**config.mk**
```make
export PLATFORM = asap7
export DESIGN_NAME = ipsxe_floating_point_fma_out_double_v1_0_flat
export DESIGN_NICKNAME = d
export VERILOG_FILES = /design/src/rtl/ipsxe_floating_point_fma_out_double_v1_0_pkg.sv /design/src/rtl/ipsxe_floating_point_fma_out_double_v1_0_if.sv /design/src/rtl/ipsxe_floating_point_fma_out_double_v1_0_fifo.sv /design/src/rtl/ipsxe_floating_point_fma_out_double_v1_0.sv /design/src/flat_wrapper.sv
export SDC_FILE = /design/constraint.sdc
export NUM_CORES = 1
export LEC_CHECK = 0
export ABC_AREA = 1
export BUFFER_PORTS_ARGS = -buffer_cell BUFx2_ASAP7_75t_R
export CORE_AREA = 1.5 1.5 46.2 46.4
export CORNER = BC
export CTS_CLUSTER_DIAMETER = 50
export DETAILED_ROUTE_END_ITERATION = 10
export DIE_AREA = 0 0 47.7 47.9
export GPL_TIMING_DRIVEN = 0
export PLACE_DENSITY = 0.63
export SYNTH_ARGS = -nofsm -noshare
export SYNTH_HDL_FRONTEND = slang
export SYNTH_SLANG_ARGS = --single-unit
```
**constraint.sdc**
```tcl
# times in ps, capacitances in fF
create_clock -name i_clk -period 210 [get_ports i_clk]
set_input_delay 21 -clock i_clk [delete_from_list [all_inputs] [get_ports i_clk]]
set_output_delay 21 -clock i_clk [all_outputs]
set_load 5 [all_outputs]
```
**src/rtl/ipsxe_floating_point_fma_out_double_v1_0_pkg.sv**
```systemverilog
// Shared definitions for the FMA output stage.
// Holds the IEEE-754 field widths, constant builders for Inf/QNaN words,
// and the bit positions of the per-word and sticky status flags.
package ipsxe_floating_point_fma_out_double_v1_0_pkg;

   localparam int FP64_EXP_WIDTH = 11;
   localparam int FP64_MAN_WIDTH = 52;

   // Per-word flags {invalid, overflow, underflow}; the sticky vector adds fifo_ovf on top.
   localparam int FLAG_UDF       = 0;
   localparam int FLAG_OVF       = 1;
   localparam int FLAG_INV       = 2;
   localparam int FLAG_FOVF      = 3;
   localparam int NUM_WORD_FLAGS = 3;
   localparam int STICKY_W       = 4;

   function automatic logic [63:0] fp64_inf(input logic sign);
      return {sign, {FP64_EXP_WIDTH{1'b1}}, {FP64_MAN_WIDTH{1'b0}}};
   endfunction

   function automatic logic [63:0] fp64_qnan();
      return {1'b0, {FP64_EXP_WIDTH{1'b1}}, 1'b1, {(FP64_MAN_WIDTH-1){1'b0}}};
   endfunction

endpackage

```
**src/rtl/ipsxe_floating_point_fma_out_double_v1_0_if.sv**
```systemverilog
// Bus bundle for the FMA output stage.
// slave : the output stage (consumes rounding-stage inputs, drives the AXI-stream side)
// master: the environment (rounding stage, downstream sink, clock-enable controller)
interface ipsxe_floating_point_fma_out_double_v1_0_if #(
   parameter int EXP_WIDTH = 11,
   parameter int MAN_WIDTH = 52,
   parameter int W_USER    = 1
);
   localparam int FW = 1 + EXP_WIDTH + MAN_WIDTH;

   logic              i_aclken;
   logic              i_valid;
   logic [FW-1:0]     i_rounded_float;
   logic              i_underflow;
   logic              i_overflow;
   logic              i_special_valid;
   logic [FW-1:0]     i_special_float;
   logic              i_invalid_op;
   logic [W_USER-1:0] i_user;
   logic              i_tready;
   logic              i_flag_clr;
   logic              o_tvalid;
   logic [FW-1:0]     o_tdata;
   logic [W_USER-1:0] o_tuser;
   logic [2:0]        o_tflags;
   logic              o_afull;
   logic [3:0]        o_sticky_flags;

   modport slave (
      input  i_aclken, i_valid, i_rounded_float, i_underflow, i_overflow,
             i_special_valid, i_special_float, i_invalid_op, i_user, i_tready, i_flag_clr,
      output o_tvalid, o_tdata, o_tuser, o_tflags, o_afull, o_sticky_flags
   );

   modport master (
      output i_aclken, i_valid, i_rounded_float, i_underflow, i_overflow,
             i_special_valid, i_special_float, i_invalid_op, i_user, i_tready, i_flag_clr,
      input  o_tvalid, o_tdata, o_tuser, o_tflags, o_afull, o_sticky_flags
   );
endinterface

```
**src/rtl/ipsxe_floating_point_fma_out_double_v1_0_fifo.sv**
```systemverilog
// Synchronous first-word-fall-through FIFO.
// Ports: clk_i/rst_i; wr_i/din_i write side; rd_i read side (caller guarantees not empty);
// dout_o shows the head word (zero when empty); empty_o; ovf_o flags a write dropped while
// full; cnt_next_o is the occupancy after the current edge.
module ipsxe_floating_point_sync_fifo_fwft_v1_0 #(
   parameter int DATA_W = 8,
   parameter int AW     = 4
) (
   input  logic              clk_i,
   input  logic              rst_i,
   input  logic              wr_i,
   input  logic [DATA_W-1:0] din_i,
   input  logic              rd_i,
   output logic [DATA_W-1:0] dout_o,
   output logic              empty_o,
   output logic              ovf_o,
   output logic [AW:0]       cnt_next_o
);
   localparam int          DEPTH   = 1 << AW;
   localparam logic [AW:0] DEPTH_C = (AW+1)'(DEPTH);
   localparam logic [AW:0] CNT_ONE = (AW+1)'(1);
   localparam logic [AW-1:0] PTR_ONE = AW'(1);

   logic [DATA_W-1:0] mem_q [DEPTH];
   logic [AW-1:0]     wr_ptr_q, rd_ptr_q;
   logic [AW:0]       cnt_q, cnt_d;
   logic              full, wr_ok, rd_ok;

   assign full    = (cnt_q == DEPTH_C);
   assign empty_o = (cnt_q == '0);
   // A read in the same cycle frees the slot, so a full FIFO still accepts the write.
   assign wr_ok   = wr_i & (~full | rd_i);
   assign rd_ok   = rd_i & ~empty_o;
   assign ovf_o   = wr_i & full & ~rd_i;

   always_comb begin
      cnt_d = cnt_q;
      if (wr_ok && !rd_ok)      cnt_d = cnt_q + CNT_ONE;
      else if (!wr_ok && rd_ok) cnt_d = cnt_q - CNT_ONE;
   end
   assign cnt_next_o = cnt_d;

   always_ff @(posedge clk_i) begin
      if (rst_i) begin
         wr_ptr_q <= '0;
         rd_ptr_q <= '0;
         cnt_q    <= '0;
      end else begin
         if (wr_ok) wr_ptr_q <= wr_ptr_q + PTR_ONE;
         if (rd_ok) rd_ptr_q <= rd_ptr_q + PTR_ONE;
         cnt_q <= cnt_d;
      end
   end

   always_ff @(posedge clk_i) begin
      if (wr_ok) mem_q[wr_ptr_q] <= din_i;
   end

   // Storage is not reset; gating with empty keeps the output word at zero after reset.
   assign dout_o = empty_o ? '0 : mem_q[rd_ptr_q];

endmodule

```
**src/rtl/ipsxe_floating_point_fma_out_double_v1_0.sv**
```systemverilog
// Output stage of the double-precision FMA pipeline.
// A registered select stage merges the rounded word with the special-case path and applies
// overflow saturation / underflow flush; results are buffered in a FWFT FIFO behind an
// AXI-stream valid/ready port. o_afull feeds the pipeline clock-enable controller and
// o_sticky_flags accumulates {fifo_ovf, invalid, overflow, underflow}.
// Ports: i_clk, i_rst (sync, active-high); bus (slave modport) carries all data/handshake.
module ipsxe_floating_point_fma_out_double_v1_0
   import ipsxe_floating_point_fma_out_double_v1_0_pkg::*;
#(
   parameter int EXP_WIDTH    = FP64_EXP_WIDTH,
   parameter int MAN_WIDTH    = FP64_MAN_WIDTH,
   parameter int W_USER       = 1,
   parameter int FIFO_AW      = 4,
   parameter int AFULL_MARGIN = 14
) (
   input logic i_clk,
   input logic i_rst,
   ipsxe_floating_point_fma_out_double_v1_0_if.slave bus
);
   localparam int FW    = 1 + EXP_WIDTH + MAN_WIDTH;
   localparam int DW    = NUM_WORD_FLAGS + W_USER + FW;
   localparam int DEPTH = 1 << FIFO_AW;
   localparam logic [FIFO_AW:0] AFULL_TH = (FIFO_AW+1)'(DEPTH - AFULL_MARGIN);

   logic                      sel_vld_q;
   logic [FW-1:0]             sel_word_q, sel_word_d;
   logic [NUM_WORD_FLAGS-1:0] sel_flags_q, sel_flags_d;
   logic [W_USER-1:0]         sel_user_q;
   logic                      afull_q;
   logic [STICKY_W-1:0]       sticky_q, sticky_d, sticky_set;
   logic                      wr, rd, fifo_empty, fifo_ovf;
   logic [FIFO_AW:0]          cnt_next;
   logic [DW-1:0]             fifo_dout;

   // Select: special path overrides everything; overflow saturates to signed Inf,
   // underflow flushes to signed zero. Sign always comes from the rounded word.
   always_comb begin
      sel_word_d            = bus.i_rounded_float;
      sel_flags_d           = '0;
      sel_flags_d[FLAG_INV] = bus.i_invalid_op;
      if (bus.i_special_valid) begin
         sel_word_d = bus.i_special_float;
      end else begin
         sel_flags_d[FLAG_OVF] = bus.i_overflow;
         sel_flags_d[FLAG_UDF] = bus.i_underflow;
         if (bus.i_overflow)
            sel_word_d = {bus.i_rounded_float[FW-1], {EXP_WIDTH{1'b1}}, {MAN_WIDTH{1'b0}}};
         else if (bus.i_underflow)
            sel_word_d = {bus.i_rounded_float[FW-1], {(FW-1){1'b0}}};
      end
   end

   always_ff @(posedge i_clk) begin
      if (i_rst)             sel_vld_q <= 1'b0;
      else if (bus.i_aclken) sel_vld_q <= bus.i_valid;
   end

   always_ff @(posedge i_clk) begin
      if (bus.i_aclken) begin
         sel_word_q  <= sel_word_d;
         sel_flags_q <= sel_flags_d;
         sel_user_q  <= bus.i_user;
      end
   end

   // The select register drains into the FIFO on the same enabled edge that reloads it.
   assign wr = sel_vld_q & bus.i_aclken;
   assign rd = ~fifo_empty & bus.i_tready;

   ipsxe_floating_point_sync_fifo_fwft_v1_0 #(
      .DATA_W (DW),
      .AW     (FIFO_AW)
   ) u_fifo (
      .clk_i      (i_clk),
      .rst_i      (i_rst),
      .wr_i       (wr),
      .din_i      ({sel_flags_q, sel_user_q, sel_word_q}),
      .rd_i       (rd),
      .dout_o     (fifo_dout),
      .empty_o    (fifo_empty),
      .ovf_o      (fifo_ovf),
      .cnt_next_o (cnt_next)
   );

   // Flags of every write attempt are accumulated, including a dropped one.
   always_comb begin
      sticky_set = '0;
      if (wr) begin
         sticky_set[NUM_WORD_FLAGS-1:0] = sel_flags_q;
         sticky_set[FLAG_FOVF]          = fifo_ovf;
      end
      sticky_d = (bus.i_flag_clr ? '0 : sticky_q) | sticky_set;
   end

   always_ff @(posedge i_clk) begin
      if (i_rst) begin
         afull_q  <= 1'b0;
         sticky_q <= '0;
      end else begin
         afull_q  <= (cnt_next >= AFULL_TH);
         sticky_q <= sticky_d;
      end
   end

   assign bus.o_tvalid = ~fifo_empty;
   assign {bus.o_tflags, bus.o_tuser, bus.o_tdata} = fifo_dout;
   assign bus.o_afull        = afull_q;
   assign bus.o_sticky_flags = sticky_q;

endmodule

```
**src/flat_wrapper.sv**
```systemverilog
// flat-port wrapper written by rule: the top's interface ports become plain ports
module ipsxe_floating_point_fma_out_double_v1_0_flat import ipsxe_floating_point_fma_out_double_v1_0_pkg::*;
#(
   parameter int EXP_WIDTH    = FP64_EXP_WIDTH,
   parameter int MAN_WIDTH    = FP64_MAN_WIDTH,
   parameter int W_USER       = 1,
   parameter int FIFO_AW      = 4,
   parameter int AFULL_MARGIN = 14
)
  (i_clk, i_rst, bus_i_aclken, bus_i_valid, bus_i_rounded_float, bus_i_underflow, bus_i_overflow, bus_i_special_valid, bus_i_special_float, bus_i_invalid_op, bus_i_user, bus_i_tready, bus_i_flag_clr, bus_o_tvalid, bus_o_tdata, bus_o_tuser, bus_o_tflags, bus_o_afull, bus_o_sticky_flags);
  ipsxe_floating_point_fma_out_double_v1_0_if #(.EXP_WIDTH(EXP_WIDTH), .MAN_WIDTH(MAN_WIDTH), .W_USER(W_USER)) bus_i ();
  input logic i_clk;
  input logic i_rst;
  input wire logic [$bits(bus_i.i_aclken)-1:0] bus_i_aclken;
  input wire logic [$bits(bus_i.i_valid)-1:0] bus_i_valid;
  input wire logic [$bits(bus_i.i_rounded_float)-1:0] bus_i_rounded_float;
  input wire logic [$bits(bus_i.i_underflow)-1:0] bus_i_underflow;
  input wire logic [$bits(bus_i.i_overflow)-1:0] bus_i_overflow;
  input wire logic [$bits(bus_i.i_special_valid)-1:0] bus_i_special_valid;
  input wire logic [$bits(bus_i.i_special_float)-1:0] bus_i_special_float;
  input wire logic [$bits(bus_i.i_invalid_op)-1:0] bus_i_invalid_op;
  input wire logic [$bits(bus_i.i_user)-1:0] bus_i_user;
  input wire logic [$bits(bus_i.i_tready)-1:0] bus_i_tready;
  input wire logic [$bits(bus_i.i_flag_clr)-1:0] bus_i_flag_clr;
  output wire logic [$bits(bus_i.o_tvalid)-1:0] bus_o_tvalid;
  output wire logic [$bits(bus_i.o_tdata)-1:0] bus_o_tdata;
  output wire logic [$bits(bus_i.o_tuser)-1:0] bus_o_tuser;
  output wire logic [$bits(bus_i.o_tflags)-1:0] bus_o_tflags;
  output wire logic [$bits(bus_i.o_afull)-1:0] bus_o_afull;
  output wire logic [$bits(bus_i.o_sticky_flags)-1:0] bus_o_sticky_flags;
  assign bus_i.i_aclken = bus_i_aclken;
  assign bus_i.i_valid = bus_i_valid;
  assign bus_i.i_rounded_float = bus_i_rounded_float;
  assign bus_i.i_underflow = bus_i_underflow;
  assign bus_i.i_overflow = bus_i_overflow;
  assign bus_i.i_special_valid = bus_i_special_valid;
  assign bus_i.i_special_float = bus_i_special_float;
  assign bus_i.i_invalid_op = bus_i_invalid_op;
  assign bus_i.i_user = bus_i_user;
  assign bus_i.i_tready = bus_i_tready;
  assign bus_i.i_flag_clr = bus_i_flag_clr;
  assign bus_o_tvalid = bus_i.o_tvalid;
  assign bus_o_tdata = bus_i.o_tdata;
  assign bus_o_tuser = bus_i.o_tuser;
  assign bus_o_tflags = bus_i.o_tflags;
  assign bus_o_afull = bus_i.o_afull;
  assign bus_o_sticky_flags = bus_i.o_sticky_flags;
  ipsxe_floating_point_fma_out_double_v1_0 #(.EXP_WIDTH(EXP_WIDTH), .MAN_WIDTH(MAN_WIDTH), .W_USER(W_USER), .FIFO_AW(FIFO_AW), .AFULL_MARGIN(AFULL_MARGIN)) u_core (.i_clk(i_clk), .i_rst(i_rst), .bus(bus_i));
endmodule
```
# == Word level (Yosys, flattened, before mapping) ==
# Memory sizes are Yosys's and may differ from the RTL's. A register that Yosys moved wholly into a read port is not among the register bits.
# Index checks and enable logic that the tools add are counted.
# word_totals
regBits,87
ramBits,1088
out_inout_bits,74
memories,1
# classes
add_sub_neg,4
n_lt_le_gt_ge,1
eq_ne,1
muxes,12
bitwise,11
reduce_logical,5
# memory_table
memory,depth,width,rd,rd_ports_with_merged_regs,wr,line,text
u_core.u_fifo.mem_q,16,68,1,1,1,ipsxe_floating_point_fma_out_double_v1_0_fifo.sv:24,logic [DATA_W-1:0] mem_q [DEPTH];
# op_table
op,n
$mux W63,2
$mux W68,1
$mux W64,1
$mux W4,4
$mux W5,2
$add A4 B1 Y4 const B,2
$and A1 B1 Y1,6
$add A5 B1 Y5 const B,1
$eq A5 B5 Y1 const B,1
$ge A5 B2 Y1 const B,1
$logic_not A5 Y1,1
$sub A5 B1 Y5 const B,1
$or A4 B4 Y4,1
$not A1 Y1,3
$logic_and A1 B1 Y1,2
$logic_not A1 Y1,2
$mux W1,2
$or A1 B1 Y1,1

# == Longest topological paths before layout ==
# logic_depth
ltp_word,10
ltp_mapped,11

# == Modules after synthesis ==
# A second synthesis with hierarchy kept.
# hier_totals
cells_unflattened,7015
area_unflattened_um2,911.221
# modules_own_cells
mod,n_inst,cells_per_inst,area_each_um2,seq_area_each_um2
ipsxe_floating_point_sync_fifo_fwft_v1_0,1,6417,845.655,322.218
ipsxe_floating_point_fma_out_double_v1_0,1,598,65.566,21.578

# == Worst setup path before layout ==
# No wires, ideal clock.
# synth_timing
path_type,register -> output
from,register u_core.u_fifo.cnt_q[2]
to,output port bus_o_tdata[47]
t_arrival_ps,216.2
t_required_ps,189.0
setup_slack_ps,-27.2
stages_incl_launch_ff,8
path_buffers,2
cell_sequence,DFFHQNx1 NAND2x2 NOR2x2 NAND2x1 INVx1 BUFx3 BUFx3 AOI21x1
# synth_between
elab_chain_len,2
# synth_lines
item,line,text
from (decl),ipsxe_floating_point_fma_out_double_v1_0_fifo.sv:26,"logic [AW:0] cnt_q, cnt_d;"
from (signal assigned),ipsxe_floating_point_fma_out_double_v1_0_fifo.sv:51,cnt_q <= cnt_d;
$logic_not A5 Y1,ipsxe_floating_point_fma_out_double_v1_0_fifo.sv:30,assign empty_o = (cnt_q == '0);
$mux W68,ipsxe_floating_point_fma_out_double_v1_0_fifo.sv:60,assign dout_o = empty_o ? '0 : mem_q[rd_ptr_q];
to (decl),flat_wrapper.sv:26,output wire logic [$bits(bus_i.o_tdata)-1:0] bus_o_tdata;
# No other way between the ends.

==> flow_summary.ini <==
[drt]
vias = 61208
first_pass_iters = 5
drtIter0Drc = 1041
drt-vias-per-instance = 8.46
wire_per_inst_um = 3.64
drc = 0
routed_wirelength_mm = 26.3
drtAntennaViolNets = 0

[timing]
relSlewSlack_pct = 53.7
finalClockSkew_ps = 14.0
timing_hold_violations_final = 0
fmax_ghz = 2.96
rsz0062_at_grt = true
finalSetupViolCount = 1174
drv_slew = 0
post-route-period-util_pct = 161
setup_slack_ps = -128
tightest_slew_ps = 148
min_period_ps = 338

[global_route]
grt_first_pass_wirelength_mm = 36.0
grt_max_degree = 26
overflow = 0
grt_pass1_vias = 52837
gr-usage-all-layers_pct = 13.2

[synth]
synth_compound_area_share_pct = 36.2
ys_seq_area_share_pct = 43.4
syn_area_per_cell_um2 = 0.132
yosys-top-cells-count = OA21x2 (1226), DFFHQNx1 (1179), NAND2x1 (1013)
yosys.area_share.xor_xnor_pct = 0.101
ys_types = 28
synthMostInstantiatedCell = OA21x2
synth_area_leaders = DFFHQNx1 (43%), OA21x2 (16%), NAND2x1 (11%), AO21x1 (11%), AOI21x1 (7.1%)
synth_comb_area_leader = compound AO/OA/AOI/OAI gates
ys_ff_latch = 1179
synthFlopType = DFFHQNx1
yosysTopAreaCellShare_pct = 43.4
async_flop_share_pct = 0
yosysTopAreaCell = DFFHQNx1
synth.cell_area_um2 = 792
syn_nets = 6150
synthCells = 6011
synthSimpleGateAreaFrac_pct = 13.6
ys_warn_count = 1
synth_adder_area_share_pct = 0

[status]
status = complete, but fails checks
violations = setup timing

[place]
port_buffers = 212
placed_area_um2 = 821
dp_hpwl_mm = 18.2
dp_cells = 6636
gp_congestion = 0.615

[final_layout]
fin_cells = 7232
areaGrowthSynthToFinish_pct = 14.4
fin_nets = 6911
postLayoutCellArea_um2 = 906
n_antenna_cell = 0
final.fill_count = 9732
final_layout_size_suffix_gt1_share_pct = 39.1

[power_and_ir_drop]
ir_drop_mv = 13.4
p_leak_nw = 660
power_density_nw_per_um2 = 31000

[clock_network]
tritoncts = done
clockBufferDepth = 3
clk_latency_ps = 83
root_buffer = BUFx16f
cts_buffers = 60
htree_levels = 2
cts.sinks = 1179
clk_pin_slew_ps = 19

[worst_setup_path]
r2r_cells = 10
r2r-end = u_core.u_fifo.mem_q[3][58]
critPathMaxFanout = 10
crit_path_end_kind = output pin
endpoint = bus_o_tdata[40]
critPathRequiredTime_ps = 189
critPathKind = flip-flop to output pin
crit_arrival_ps = 317
rrSetupSlack_ps = -80
critPathLaunchType = flip-flop
r2r-start = u_core.u_fifo.cnt_q[3]

[floorplan]
io_pins = 213
die_y_um = 47.9
num_rows = 165
die_w_um = 47.7
core-area_um2 = 1990
initial_core_util_pct = 39.8
fp.dieArea_um2 = 2280

[job]
maxCapViolations = 0

[hold_path]
hold_class = input pin to flip-flop
through the flow:
stage	hold WS [ps]	TNS (ps)	total power [mW]	utilization (%)	worst slack, ps
after floorplan	15.7	-8283	16.6	-	-12.4
after global placement	31.8	-64697	18.9	41.3	-106
after detailed placement	31.9	-64661	19.0	41.3	-103
after CTS	0.0430	-66726	27.4	45.1	-133
after global routing	3.88	-76914	28.6	45.5	-142
final	8.12	-67961	28.1	45.5	-128
placed cells by master, fill, tap and decap left out, types with 61 or more instances in the layout:
cell | netlist | routed
NAND2x1 | 1013 | 1012
INVx1 | 195 | 191
BUFx3 | 114 | 234
BUFx6f | 17 | 86
AOI21x1 | 484 | 484
BUFx2 | 423 | 852
NOR2x1 | 126 | 126
AO21x1 | 972 | 972
BUFx4f | 6 | 67
DFFHQNx1 | 1179 | 1178
OA21x2 | 1226 | 1226
OAI21x1 | 154 | 154
BUFx24 | 0 | 61
flip-flops by register name (all words and copies together), names as in the netlist, named ones only:
register and count:
u_core.bus.o_sticky_flags 4, u_core.sel_flags_q 3, u_core.u_fifo.mem_q 1088, u_core.sel_user_q 1, u_core.u_fifo.cnt_q 5, u_core.u_fifo.wr_ptr_q 4, u_core.sel_word_q 64, u_core.bus.o_afull 1
u_core.u_fifo.rd_ptr_q 4, u_core.sel_vld_q 1
how the worst min path moves through the flow:
stage | from | to | slack [ps] | cells after the start
final | bus_i_special_float[36] | u_core.sel_word_q[36] | 8 | 6
after global routing | bus_i_special_float[36] | u_core.sel_word_q[36] | 4 | 6
after CTS | bus_i_special_float[26] | u_core.sel_word_q[26] | 0.04 | 7
after detailed placement | i_rst | u_core.bus.o_afull | 32 | 2
after global placement | i_rst | u_core.bus.o_afull | 32 | 2
after floorplan | i_rst | u_core.bus.o_afull | 16 | 1
cell families after synthesis:
logic type | after synthesis
compound gates | 2855
buf+inv | 758
simple gates | 1214
flops | 1179
xor+xnor | 5
routing by layer:
layer | vias up | track usage [%] | wire length, µm
M7 | - | 0.0384 | 8
M6 | 2 | 0 | 8
M5 | 10 | 1.90 | 565
M4 | 395 | 3.84 | 2920
M3 | 4064 | 27.3 | 12800
M2 | 35001 | 31.1 | 10000
M1 | 21736 | - | -
repair_timing:
item                                   4_1_cts  5_1_grt
resized for setup                          330      151
setup endpoints to repair                 1164     1183
endpoints found under the hold margin       91        0
pin swaps                                   30       49
hold buffers                               443        0
cloned                                       5       10
setup buffers                                8       22
where the power goes:
part / internal [mW] / switching, mW
combinational: 4.57 / 6.30
clock: 4.70 / 3.14
sequential: 9.08 / 0.329
layout make-up:
| type | count | area, µm² | share of cell area (%) |
|---|---|---|---|
| sequential | 1179 | 344 | 37.9 |
| timing repair inverter | 1 | 0.146 | 0.0161 |
| inverter | 195 | 8.78 | 0.969 |
| buffer | 562 | 56.7 | 6.25 |
| multi-input combinational | 4074 | 396 | 43.7 |
| clock inverter | 9 | 0.802 | 0.0885 |
| timing repair buffer | 699 | 55.0 | 6.07 |
| tap | 413 | 12.0 | 1.33 |
| clock buffer | 100 | 33.1 | 3.66 |
worst max-delay path: stages, from the launching register on:
cell      delay [ps]
DFFHQNx1          39
BUFx6f            20
BUFx12f           17
BUFx6f            18
BUFx3             28
AO21x1            21
AOI21x1           10
OA21x2            18
OAI21x1            8
AOI21x1           14
BUFx3             21
No activity file was read; power rests on OpenSTA's default activity.
